--- config.mk ---
export PLATFORM = asap7
export DESIGN_NAME = regfile_wb_arbiter
export DESIGN_NICKNAME = d
export VERILOG_FILES = /design/src/rtl/mips_pkg.sv /design/src/rtl/regfile_wb_arbiter.sv
export SDC_FILE = /design/constraint.sdc
export NUM_CORES = 1
export LEC_CHECK = 0
export ABC_AREA = 1
export BUFFER_PORTS_ARGS = -buffer_cell BUFx2_ASAP7_75t_R
export CAP_MARGIN = 20
export CORE_AREA = 0.8 0.8 12.2 9.6
export CORNER = TC
export CTS_CLUSTER_DIAMETER = 8
export DETAILED_ROUTE_END_ITERATION = 8
export DIE_AREA = 0 0 13 10.4
export PLACE_DENSITY = 0.87
export SYNTH_ARGS = -nofsm -noshare
export SYNTH_HDL_FRONTEND = slang
export SYNTH_SLANG_ARGS = --single-unit
--- constraint.sdc ---
# times in ps, capacitances in fF
create_clock -name clk -period 930 [get_ports clk]
set_clock_uncertainty 5 [all_clocks]
set_input_delay 139.5 -clock clk [delete_from_list [all_inputs] [get_ports clk]]
set_output_delay 139.5 -clock clk [all_outputs]
set_load 2 [all_outputs]
--- src/rtl/mips_pkg.sv ---
// Shared constants for the MIPS pipeline writeback path.
package mips_pkg;

    localparam int REG_ADDR_W = 5;
    localparam logic [REG_ADDR_W-1:0] REG_ZERO = '0;
    localparam int DROP_CNT_W = 8;

    // Identity of the requester that most recently won arbitration.
    typedef enum logic {
        GRANT_REQ0 = 1'b0,
        GRANT_REQ1 = 1'b1
    } grant_t;

endpackage

--- src/rtl/regfile_wb_arbiter.sv ---
// Writeback arbiter: merges the ALU and load/multi-cycle writeback requests
// into the single register-file write port, with forwarding of the pending write.
module regfile_wb_arbiter
    import mips_pkg::*;
#(
    parameter int WIDTH = 32
) (
    input  logic                  clk,
    input  logic                  rst,
    input  logic                  hold,
    input  logic                  req0_valid,
    input  logic [REG_ADDR_W-1:0] req0_addr,
    input  logic [WIDTH-1:0]      req0_data,
    output logic                  req0_ready,
    input  logic                  req1_valid,
    input  logic [REG_ADDR_W-1:0] req1_addr,
    input  logic [WIDTH-1:0]      req1_data,
    output logic                  req1_ready,
    input  logic [REG_ADDR_W-1:0] rd_a1,
    input  logic [REG_ADDR_W-1:0] rd_a2,
    output logic                  fwd1_hit,
    output logic                  fwd2_hit,
    output logic [WIDTH-1:0]      fwd_data,
    output logic                  we3,
    output logic [REG_ADDR_W-1:0] A3,
    output logic [WIDTH-1:0]      WD3,
    output logic [DROP_CNT_W-1:0] drop_cnt
);

    grant_t                last_grant;
    logic                  grant0;
    logic                  grant1;
    logic                  accept;
    logic [REG_ADDR_W-1:0] sel_addr;
    logic [WIDTH-1:0]      sel_data;

    // Round-robin pick: a lone requester wins; on a tie the one not granted last wins.
    always_comb begin
        grant0 = 1'b0;
        grant1 = 1'b0;
        if (req0_valid && req1_valid) begin
            grant0 = (last_grant == GRANT_REQ1);
            grant1 = (last_grant == GRANT_REQ0);
        end else begin
            grant0 = req0_valid;
            grant1 = req1_valid;
        end
    end

    // Ready is gated by hold and by reset so nothing is accepted while either is high.
    assign req0_ready = grant0 && !hold && !rst;
    assign req1_ready = grant1 && !hold && !rst;
    assign accept     = req0_ready || req1_ready;

    // Steer the accepted request's address and data toward the write registers.
    always_comb begin
        sel_addr = req0_addr;
        sel_data = req0_data;
        if (req1_ready) begin
            sel_addr = req1_addr;
            sel_data = req1_data;
        end
    end

    // Last-grant pointer moves only when a request is actually accepted.
    always_ff @(posedge clk or posedge rst) begin
        if (rst) begin
            last_grant <= GRANT_REQ1;
        end else if (req0_ready) begin
            last_grant <= GRANT_REQ0;
        end else if (req1_ready) begin
            last_grant <= GRANT_REQ1;
        end
    end

    // Register the write one cycle after acceptance; A3/WD3 hold when nothing is written.
    always_ff @(posedge clk or posedge rst) begin
        if (rst) begin
            we3 <= 1'b0;
            A3  <= '0;
            WD3 <= '0;
        end else begin
            we3 <= accept && (sel_addr != REG_ZERO);
            if (accept && (sel_addr != REG_ZERO)) begin
                A3  <= sel_addr;
                WD3 <= sel_data;
            end
        end
    end

    // Count accepted writes to register 0, saturating at all-ones.
    always_ff @(posedge clk or posedge rst) begin
        if (rst) begin
            drop_cnt <= '0;
        end else if (accept && (sel_addr == REG_ZERO) && (drop_cnt != '1)) begin
            drop_cnt <= drop_cnt + 1'b1;
        end
    end

    assign fwd1_hit = we3 && (rd_a1 == A3) && (rd_a1 != REG_ZERO);
    assign fwd2_hit = we3 && (rd_a2 == A3) && (rd_a2 != REG_ZERO);
    assign fwd_data = WD3;

endmodule

==> summary.txt, run 1 <==
Synth
  – Synth cell types: 29
  – Asr flop ratio synth: 100%
  – Mapped Area: around 50 sq um
  – Synth warn: 1
  – Mapped Cells: ~420
  – Top FF cell, synth: DFFASRHQNx1
  – Seq/Total Area, Yosys: 34.6%
  – Seq cells post-synth: 47
  – Avg Synthesized Cell Area: 0.122 sq um

Power
  – VDD IR max: slightly below 1 mV
  – Leakage power: 44.2 nW
  – Clk pwr share: between 10% and 20%
  – P_int: approximately 0.11 mW
  – Tot Pwr: 0.180 mW
  – Comb pwr share: a little under half
  – Reg power frac: 33.8%
  – Net Sw Frac: 40.5%
  – Pwr per Cell Area: roughly 2800 mW/mm^2
  – Switching power: 0.0729 mW

STA
  – Fin. Hold Viols: 0
  – Setup Viol. Count Final: 0
  – Slew @ Worst Pin: between 200 and 250 ps
  – Max transition margin: 26.4%
  – Fin crit period: 587 ps
  – Max frequency: approximately 1700 MHz
  – Setup_tns: 0 ps
  – Final worst path period share: between 60% and 70%
  – Final worst slack: around 340 ps
  – Final Max Slew Viols: 0
  – RSZ-0062 raised after global routing: no

Die
  – DIE HEIGHT: 10.4 um
  – Starting Density: 52.6%
  – Die Area: between 100 and 150 sq um
  – Die W: 13 um
  – Total core area: 98.0 sq um
  – Ports: 171
  – Row count: 32

Finish
  – Layout Utilization: approximately 66%
  – # diodes: 0
  – Fillers: 546
  – Most frequent cells in the layout: BUFx2, NAND2x1, INVx1
  – Synth-to-Final Area Change: 25.4%
  – Most common cell after layout, fill and taps aside: BUFx2
  – # nets final: 685
  – Share of cells above drive strength 1: a little under two fifths

Route
  – Routed wire length: 1.15 mm
  – Via/cell ratio: about 6.2
  – Drt drc: 0
  – Post-route ant nets: 0
  – WL/cell: 1.74 um
  – DRT iter0 DRCs: approximately 120
  – Via count: 4,100
  – DRT Pass-1 Iters: 3

Clocking
  – CTS Buf Count: 5
  – Post-CTS setup buffer count: 0
  – Bufs on Longest Clock Path: 2
  – CTS Hold Bufs: 0
  – Worst skew pair latency: just under 60 ps
  – TritonCTS clock tree: built
  – Root buf cell: BUFx4
  – Clk sinks: 47
  – Reg clk slew, reported paths: ~28 ps
  – Htree depth: 2
  – CTS resizes: 0

Global route
  – GR Overflow Total: 0
  – Global-route wire length before repair: 1.81 mm
  – Largest net degree at the start of global routing: 48
  – Gr busiest metal: M2
  – GRT M3 Usage: just under 20%
  – GR Util M4: a little under 4%
  – M2 GRT Util: 23.9%
  – Vias in the first global route: 3,905
  – Tot GR Track Use: 10.3%

Setup path
  – Setup CP Type: primary input to register
  – Worst path required time: 965 ps
  – Worst setup EP type: register
  – Crit path launch type: primary input
  – Crit Path Max Fanout: 38
  – Worst path arrival time: 622 ps

Worst hold path
  – Hold Path Class: register to register

Placed design
  – HPWL Detailed: roughly 900 um
  – GP Congestion: 0.533
  – Port bufs: 170
  – Worst slack, placed: 284 ps

Run status
  – Outcome: completed

Job
  – Max Cap Violations: 0
==> power groups by stage <==
| stage | combinational [mW] | sequential, mW | clock, mW |
|---|---|---|---|
| after floorplan | 0.0639 | 0.0620 | 0 |
| after global placement | 0.0831 | 0.0622 | 0 |
| after detailed placement | 0.0841 | 0.0624 | 0 |
| after CTS | 0.0844 | 0.0610 | 0.0357 |
| after global routing | 0.0882 | 0.0614 | 0.0376 |
| final | 0.0840 | 0.0609 | 0.0351 |
==> flip-flops by register name (all words and copies together), names as in the netlist <==
register and count:
WD3 32, we3 1, drop_cnt 8, last_grant 1, A3 5
==> layer usage <==
layer  vias up  wire length (um)
M1        1575                 -
M2        2097               415
M3         332               511
M4          96               158
M5           0                66
M6           0                 0
M7           -                 0
==> per-stage QoR <==
step / hold slack (ps) / instance area, sq um / instances
after floorplan: 73.6 / 53.5 / 467
after global placement: 69.8 / 63.7 / 653
after detailed placement: 70.5 / 63.7 / 653
after CTS: 71.0 / 64.6 / 661
after global routing: 74.0 / 64.6 / 661
final: 70.6 / 64.6 / 661
==> cell type report <==
cell class / count / area [sq um] / area share, %
Clock buffer: 6 / 0.685 / 1.06
Timing Repair Buffer: 173 / 12.7 / 19.7
Multi-Input combinational cell: 257 / 26.3 / 40.7
Tie cell: 47 / 2.06 / 3.18
Tap cell: 64 / 1.87 / 2.89
Sequential cell: 47 / 17.8 / 27.6
Clock inverter: 2 / 0.190 / 0.293
Inverter: 65 / 2.95 / 4.56
==> worst max-delay path, stage by stage <==
cell and delay [ps]:
BUFx2 20, NOR2x2 52, NAND2x2 103, OAI21x1 38, NOR2x2 24, INVx2 17
OAI21x1 105, BUFx6f 69, NAND2x1 17, NAND2x1 16
==> cell usage after synthesis, types with 3 or more instances <==
cell / count / share of area, %
BUFx6f: 3 / 0.85
NAND3x1: 10 / 3.1
NAND2x2: 19 / 5.4
XOR2x2: 8 / 2.5
BUFx3: 4 / 0.68
OAI21x1: 20 / 4.5
INVx1: 59 / 5.0
NOR2x1: 11 / 1.9
AND3x1: 32 / 5.4
BUFx2: 41 / 5.8
DFFASRHQNx1: 47 / 35
INVx2: 6 / 0.68
AO21x1: 41 / 7.0
NAND2x1: 98 / 17
==> cells by family (layout without fill, tap and decap cells) <==
logic type	after synthesis	count (layout)	synth area share (%)
flops	47	47	34.6
other cells	1	47	0.0849
simple gates	178	178	34.3
buf+inv	116	246	14.3
xor+xnor	10	10	3.11
compound gates	69	69	13.7
==> final timing paths <==
check / start / end / slack [ps] / depth (start not counted)
hold / removal: WD3[4]$_DFFE_PP0P_ / WD3[4]$_DFFE_PP0P_ / 71 / 3
min in group asynchronous: rst / WD3[19]$_DFFE_PP0P_ / 125 / 2
setup reg to reg: last_grant$_DFFE_PP1P_ / WD3[15]$_DFFE_PP0P_ / 367 / 11
max in group asynchronous: rst / last_grant$_DFFE_PP1P_ / 696 / 2
hold reg to reg: WD3[4]$_DFFE_PP0P_ / WD3[4]$_DFFE_PP0P_ / 71 / 3
setup / recovery: rst / WD3[15]$_DFFE_PP0P_ / 343 / 10
(Power assumes the default switching activity.)
==> run 2, diff against run 1 <==
==> config.mk (replaced) <==
export PLATFORM = asap7
export DESIGN_NAME = regfile_wb_arbiter
export DESIGN_NICKNAME = d
export VERILOG_FILES = /design/src/rtl/mips_pkg.sv /design/src/rtl/regfile_wb_arbiter.sv
export SDC_FILE = /design/constraint.sdc
export NUM_CORES = 1
export LEC_CHECK = 0
export ABC_AREA = 0
export BUFFER_PORTS_ARGS = -buffer_cell BUFx2_ASAP7_75t_R
export CAP_MARGIN = 20
export CORE_AREA = 0.8 0.8 12.5 9.8
export CORNER = TC
export CTS_CLUSTER_DIAMETER = 8
export DETAILED_ROUTE_END_ITERATION = 8
export DIE_AREA = 0 0 13.3 10.6
export PLACE_DENSITY = 0.78
export SYNTH_ARGS = -nofsm -noshare
export SYNTH_HDL_FRONTEND = slang
export SYNTH_SLANG_ARGS = --single-unit
==> constraint.sdc (replaced) <==
# times in ps, capacitances in fF
create_clock -name clk -period 490 [get_ports clk]
set_clock_uncertainty 5 [all_clocks]
set_input_delay 73.5 -clock clk [delete_from_list [all_inputs] [get_ports clk]]
set_output_delay 73.5 -clock clk [all_outputs]
set_load 2 [all_outputs]
==> run 2 against run 1 <==
Flip-flop and latch count unchanged. Final area shrank 12%. Critical path depth fell by 5. Cell count shrank 11%. Highest routed layer unchanged.
==> summary.txt, run 2 <==
Setup path
  – Crit Path Max Fanout: 68 (+79%)
  – Worst setup EP type: primary output
  – Setup CP Type: register to primary output
  – Worst path required time: 412 ps (-553 ps)
  – Worst path arrival time: 303 ps (-320 ps)
  – Crit path launch type: register

Finish
  – Share of cells above drive strength 1: 46.3% (+8.8 points)
  – # diodes: 0 (unchanged)
  – Fillers: 546 (unchanged)
  – Largest regs: WD3 (32), drop_cnt (8), A3 (5)
  – Most common cell after layout, fill and taps aside: BUFx2
  – Post-route cell area: 57.1 sq um (-12%)
  – Largest register FFs: 32 (unchanged)
  – Synth-to-Final Area Change: 32.0%
  – Top reg by flops: WD3
  – # nets final: 613 (-11%)
  – Most frequent cells in the layout: BUFx2, INVx1, DFFASRHQNx1, TIEHIx1, OA211x2

Synth
  – Post-synthesis xor/xnor area fraction: 4.45% (+1.3 points)
  – Compound-Gate Fraction of Synth Area: 23.6% (+9.9 points)
  – Synth cell types: 25 (-14%)
  – Asr flop ratio synth: 100% (unchanged)
  – Mapped Area: 43.3 sq um (-16%)
  – Top-count cell post-synth: INVx1
  – Seq cells post-synth: 47 (unchanged)
  – Adder-cell share of the synthesized area: 0% (unchanged)
  – Post-synth top area share: 41.2% (+6.6 points)
  – Top cell type by total area after synthesis: DFFASRHQNx1
  – Synth warn: 1 (unchanged)
  – Top post-synthesis cells by count: INVx1, DFFASRHQNx1, BUFx2
  – Mapped Cells: 346 (-18%)
  – Seq/Total Area, Yosys: 41.2% (+6.6 points)
  – Avg Synthesized Cell Area: 0.125 sq um (+2.2%)
  – Synth top area cells: DFFASRHQNx1, OA211x2, AOI21x1
  – Main combinational cell family by area after synthesis: compound AO/OA/AOI/OAI gates
  – Simple-gate area share of the yosys netlist: 13.3% (-21 points)
  – Top FF cell, synth: DFFASRHQNx1

Route
  – Via/cell ratio: 6.09 (-1.8%)
  – DRT iter0 DRCs: 81 (-30%)
  – Routed wire length: 922 um (-20%)
  – Post-route ant nets: 0 (unchanged)
  – DRT Pass-1 Iters: 4 (+1)
  – M3 wire len: 389 um (-24%)
  – WL/cell: 1.56 um (-10%)
  – WL M4: 120 um (-24%)
  – Drt drc: 0 (unchanged)
  – Wl on M2: 355 um (-14%)
  – Via count: 3,600 (-12%)

Power
  – VDD IR max: 1.69 mV (+74%)
  – Leakage power: 42.1 nW (-4.9%)
  – Pwr per Cell Area: 5610 mW/mm^2 (+100%)

Global route
  – Largest net degree at the start of global routing: 69 (+44%)
  – GR Overflow Total: 0 (unchanged)
  – Tot GR Track Use: 8.11% (-2.2 points)
  – Vias in the first global route: 3,628 (-7.1%)
  – Global-route wire length before repair: 1.53 mm (-16%)

Clocking
  – CTS Hold Bufs: 0 (unchanged)
  – CTS resizes: 0 (unchanged)
  – TritonCTS clock tree: built
  – Worst skew pair latency: 57 ps (about the same)
  – Clk sinks: 47 (unchanged)
  – CTS Buf Count: 5 (unchanged)
  – Bufs on Longest Clock Path: 2 (unchanged)
  – Post-CTS setup buffer count: 0 (unchanged)
  – Root buf cell: BUFx4
  – Reg clk slew, reported paths: 25 ps (-2 ps)
  – Htree depth: 2 (unchanged)

Placed design
  – GP Congestion: 0.595 (+12%)
  – HPWL Detailed: 744 um (-18%)
  – Post-DP Area: 56.3 sq um (-12%)
  – Port bufs: 170 (unchanged)

Die
  – Die Area: 141 sq um (+4.3%)
  – Total core area: 104 sq um (+6.1%)
  – Die W: 13.3 um (+2.3%)
  – Row count: 33 (+3.1%)
  – Starting Density: 41.6% (-11 points)
  – DIE HEIGHT: 10.6 um (+1.9%)
  – Ports: 171 (unchanged)

STA
  – Max frequency: 2620 MHz
  – RSZ-0062 raised after global routing: no
  – Fin. Hold Viols: 0 (unchanged)
  – Final worst path period share: 77.8%
  – Fin crit period: 381 ps
  – Slew @ Worst Pin: 198 ps (-37.2 ps)
  – Final Max Slew Viols: 0 (unchanged)
  – Setup_tns: 0 ps (unchanged)
  – Max transition margin: 38.0% (+12 points)
  – Setup Viol. Count Final: 0 (unchanged)

Run status
  – Outcome: completed

Worst hold path
  – Hold Path Class: primary input to register

Job
  – Max Cap Violations: 0 (unchanged)
-- run 2: cell types whose count changed in the layout (fill, tap and decap cells not counted), sizes merged, moves of 7 or more --
cell	previous run	this run
NAND3	10	1
NOR2	13	2
AO21	41	7
XOR2	8	0
OAI21	20	4
INV	67	89
OR3	0	7
AOI21	2	35
XNOR2	2	12
NAND2	117	36
AND3	32	0
OA211	2	37
-- run 2: critical path: stages (launching register included) --
cell	delay [ps]
DFFASRHQNx1	64
INVx1	20
AO211x2	50
INVx2	15
BUFx6f	41
BUFx2	42
-- run 2: through the flow --
step / worst slack, ps / hold slack, ps / cells / power (mW) / utilization (%)
after floorplan: 149 / 51.0 / 392 / 0.220 / -
after global placement: 114 / 52.5 / 583 / 0.259 / 54.1
after detailed placement: 108 / 52.8 / 583 / 0.260 / 54.1
after CTS: 109 / 47.3 / 591 / 0.323 / 55.0
after global routing: 95.8 / 46.1 / 591 / 0.334 / 55.0
final: 109 / 48.3 / 591 / 0.321 / 55.0
-- run 2: where the power goes --
| group | internal, mW | switching [mW] |
|---|---|---|
| sequential | 0.120 | 0.0167 |
| clock | 0.0310 | 0.0330 |
| combinational | 0.0578 | 0.0625 |
| total | 0.208 | 0.112 |
-- run 2: layer usage --
metal | track usage, % | vias up | share of wire (%)
M7 | 0 | - | 0
M6 | 0 | 0 | 0
M5 | 2.97 | 0 | 6.2
M4 | 3.81 | 91 | 13
M3 | 14.9 | 278 | 42
M2 | 18.4 | 1868 | 39
M1 | - | 1363 | -
-- run 2: cells by family (layout without fill, tap and decap cells) --
family          after synthesis  in the layout
xor+xnor                     12             12
simple gates                 62             62
flops                        47             47
other cells                   1             47
compound gates               88             88
buf+inv                     136            269
-- run 2: cell type report --
class	count	area, sq um	share of cell area, %
clock buffers	8	0.860	1.51
inverters	89	3.95	6.92
multi-input cells	162	17.9	31.3
flip-flops and latches	47	17.8	31.2
well taps	66	1.92	3.37
tie cells	47	2.06	3.60
repair buffers	172	12.6	22.1
-- run 2: final timing paths --
| path | startpoint | to | slack [ps] | cells after the start |
|---|---|---|---|---|
| max reg2reg | last_grant$_DFFE_PP1P_ | A3[0]$_DFFE_PP0P_ | 135 | 7 |
| min | req0_data[25] | WD3[25]$_DFFE_PP0P_ | 48 | 4 |
| max | last_grant$_DFFE_PP1P_ | req1_ready | 109 | 5 |
| max in group asynchronous | rst | last_grant$_DFFE_PP1P_ | 339 | 2 |
| min reg2reg | WD3[6]$_DFFE_PP0P_ | WD3[6]$_DFFE_PP0P_ | 51 | 1 |
| min in group asynchronous | rst | drop_cnt[6]$_DFFE_PP0P_ | 60 | 2 |
==> run 3, diff against run 2 <==
==> config.mk (replaced) <==
export PLATFORM = asap7
export DESIGN_NAME = regfile_wb_arbiter
export DESIGN_NICKNAME = d
export VERILOG_FILES = /design/src/rtl/mips_pkg.sv /design/src/rtl/regfile_wb_arbiter.sv
export SDC_FILE = /design/constraint.sdc
export NUM_CORES = 1
export LEC_CHECK = 0
export ABC_AREA = 1
export BUFFER_PORTS_ARGS = -buffer_cell BUFx2_ASAP7_75t_R
export CAP_MARGIN = 20
export CORE_AREA = 0.8 0.8 12.7 9.9
export CORNER = TC
export CTS_CLUSTER_DIAMETER = 8
export DETAILED_ROUTE_END_ITERATION = 8
export DIE_AREA = 0 0 13.5 10.7
export PLACE_DENSITY = 0.81
export SYNTH_ARGS = -nofsm -noshare
export SYNTH_HDL_FRONTEND = slang
export SYNTH_SLANG_ARGS = --single-unit
==> constraint.sdc (replaced) <==
# times in ps, capacitances in fF
create_clock -name clk -period 360 [get_ports clk]
set_clock_uncertainty 5 [all_clocks]
set_input_delay 54 -clock clk [delete_from_list [all_inputs] [get_ports clk]]
set_output_delay 54 -clock clk [all_outputs]
set_load 2 [all_outputs]
==> run 3 against run 2 <==
Final area rose by 16%. Routed wire length rose by 27%. Critical path type unchanged. Highest routed layer unchanged. Via count grew 17%. Hold slack got worse by 21 ps. Global-route usage grew 1.9 points. Power increased by 47%. Flip-flop and latch count did not move. Clock power rose by 43%. Die area increased by 2.5%. Critical endpoint is now fwd1_hit. Non-clock buffer count rose by 15. First-iteration DRC count decreased by 22%.
==> summary.txt, run 3 (synthesis gave the netlist of run 1 again) <==
STA
  – Final worst path period share: 92.9%
  – Max transition margin: 60.5% (+23 points)
  – RSZ-0062 raised after global routing: no
  – Hold slack: 27.6 ps (-20.8 ps)
  – Setup Viol. Count Final: 0 (unchanged)
  – Max frequency: 2990 MHz
  – Slew @ Worst Pin: 126 ps (-72.0 ps)
  – Final Max Slew Viols: 0 (unchanged)
  – Fin. Hold Viols: 0 (unchanged)
  – Fin crit period: 334 ps

Power
  – VDD IR max: 2.23 mV (+32%)
  – Leakage power: 46.8 nW (+11%)
  – Tot Pwr: 0.471 mW (+47%)
  – Pwr per Cell Area: 7110 mW/mm^2 (+27%)

Clocking
  – Root buf cell: BUFx4
  – Bufs on Longest Clock Path: 2 (unchanged)
  – CTS Buf Count: 5 (unchanged)
  – CTS resizes: 0 (unchanged)
  – CTS Hold Bufs: 0 (unchanged)
  – Htree depth: 2 (unchanged)
  – Clk sinks: 47 (unchanged)
  – Post-CTS setup buffer count: 0 (unchanged)
  – Reg clk slew, reported paths: 27 ps (+2 ps)
  – Worst skew pair latency: 57 ps (about the same)
  – TritonCTS clock tree: built

Setup path
  – Worst path required time: 301 ps (-110 ps)
  – Top delay family on crit path: flip-flops
  – Worst path arrival time: 275 ps (-27 ps)
  – CP startpoint: A3[4]$_DFFE_PP0P_
  – Reg2reg path depth: 9 (+2)
  – R2r endpoint: WD3[15]$_DFFE_PP0P_
  – RR Startpoint: last_grant$_DFFE_PP1P_
  – R2R Setup Slk: 32 ps (-103 ps)
  – Critical path's slowest cell: DFFASRHQNx1
  – Worst-path cell chain: INVx1 > OR4x1 > AO21x1 > AND5x1 > BUFx2
  – Crit Path Max Fanout: 5 (-93%)
  – Setup CP Type: register to primary output
  – Worst setup EP type: primary output
  – Crit path launch type: register
  – Worst Path Buf+Inv: 2 (-2)
  – Slowest cell delay on critical path: 78 ps (+14 ps)

Finish
  – Area occupied by multi-input gates: 26.3 sq um (+47%)
  – Share of cells above drive strength 1: 39.0% (-7.3 points)
  – Largest regs: WD3 (32), drop_cnt (8), A3 (5)
  – # nets final: 699 (+14%)
  – Synth-to-Final Area Change: 28.4%
  – Top reg by flops: WD3
  – Largest register FFs: 32 (unchanged)
  – Fillers: 592 (+8.4%)
  – Most frequent cells in the layout: BUFx2, NAND2x1, INVx1
  – # diodes: 0 (unchanged)
  – Most common cell after layout, fill and taps aside: BUFx2
  – Register area: 17.8 sq um (unchanged)
  – Post-route cell area: 66.2 sq um (+16%)

Route
  – Via count: 4,213 (+17%)
  – WL/cell: 1.73 um (+11%)
  – DRT iter0 DRCs: 63 (-22%)
  – WL M4: 172 um (+43%)
  – Routed wire length: 1.17 mm (+27%)
  – DRT Pass-1 Iters: 3 (-1)
  – Via/cell ratio: 6.22 (+2.2%)
  – Post-route ant nets: 0 (unchanged)
  – M3 wire len: 524 um (+35%)
  – Wl on M2: 416 um (+17%)
  – Drt drc: 0 (unchanged)

Die
  – Starting Density: 48.7% (+7.0 points)
  – Die W: 13.5 um (+1.5%)
  – Die Area: 144 sq um (+2.5%)
  – Ports: 171 (unchanged)
  – Row count: 33 (unchanged)
  – Total core area: 106 sq um (+1.9%)
  – DIE HEIGHT: 10.7 um (+0.94%)

Job
  – Max Cap Violations: 0 (unchanged)

Worst hold path
  – WHS Path Cells: 4 (unchanged)
  – Hold Path Class: primary input to register
  – HP Start: req0_data[20]
  – Hold Crit Endpoint: WD3[20]$_DFFE_PP0P_

Placed design
  – Post-DP Area: 65.3 sq um (+16%)
  – Port bufs: 170 (unchanged)
  – GP Congestion: 0.555 (-6.6%)
  – HPWL Detailed: 954 um (+28%)

Run status
  – Outcome: completed

Global route
  – Global-route wire length before repair: 1.86 mm (+22%)
  – Vias in the first global route: 4,071 (+12%)
  – Largest net degree at the start of global routing: 28 (-59%)
  – GR Overflow Total: 0 (unchanged)
  – Tot GR Track Use: 10.1% (+1.9 points)
## run 3: worst max-delay path by stage
stage / slack (ps) / to / cells after the start
after floorplan: 36 / WD3[25]$_DFFE_PP0P_ / 12
after global placement: 0.3 / WD3[15]$_DFFE_PP0P_ / 11
after detailed placement: -11 / WD3[15]$_DFFE_PP0P_ / 11
after CTS: 24 / fwd1_hit / 5
after global routing: 15 / fwd2_hit / 5
final: 26 / fwd1_hit / 5
## run 3: area by class of cell
type / instances / area share [%]
Multi-Input combinational cell: 257 / 39.8
Timing Repair Buffer: 187 / 21.5
Clock inverter: 1 / 0.132
Inverter: 65 / 4.45
Clock buffer: 7 / 1.19
Sequential cell: 47 / 26.9
Tap cell: 66 / 2.91
Tie cell: 47 / 3.11
## run 3: power by group
group / leakage, nW / internal (mW) / total [mW] / switching [mW]
Sequential: 7.70 / 0.147 / 0.158 / 0.0107
Clock: 1.07 / 0.0410 / 0.0918 / 0.0509
Combinational: 38.0 / 0.0956 / 0.221 / 0.125
Total: 46.8 / 0.284 / 0.471 / 0.187
## run 3: per-stage QoR
stage | TNS [ps] | util (%) | setup slack, ps | cells
after floorplan | 0 | - | 36.4 | 467
after global placement | 0 | 61.7 | 0.286 | 669
after detailed placement | -85.2 | 61.7 | -11.0 | 669
after CTS | 0 | 62.5 | 23.7 | 677
after global routing | 0 | 62.5 | 15.1 | 677
final | 0 | 62.5 | 25.7 | 677
## run 3: layer usage
layer  GRT usage (%)  up-vias  part of all wire (%)
M5              3.11        0                   5.0
M4              4.23       89                    15
M6                 0        0                     0
M2              22.6     2171                    35
M3              19.5      350                    45
M1                 -     1603                     -
M7                 0        -                     0
## run 3: worst reg2reg max path, stage delays in order, from the launching register on
cell	delay (ps)
DFFASRHQNx1	70
INVx2	15
AOI21x1	30
NAND2x2	29
OAI21x1	31
NAND3x1	26
OAI21x1	28
BUFx6f	41
NAND2x1	21
NAND2x1	15
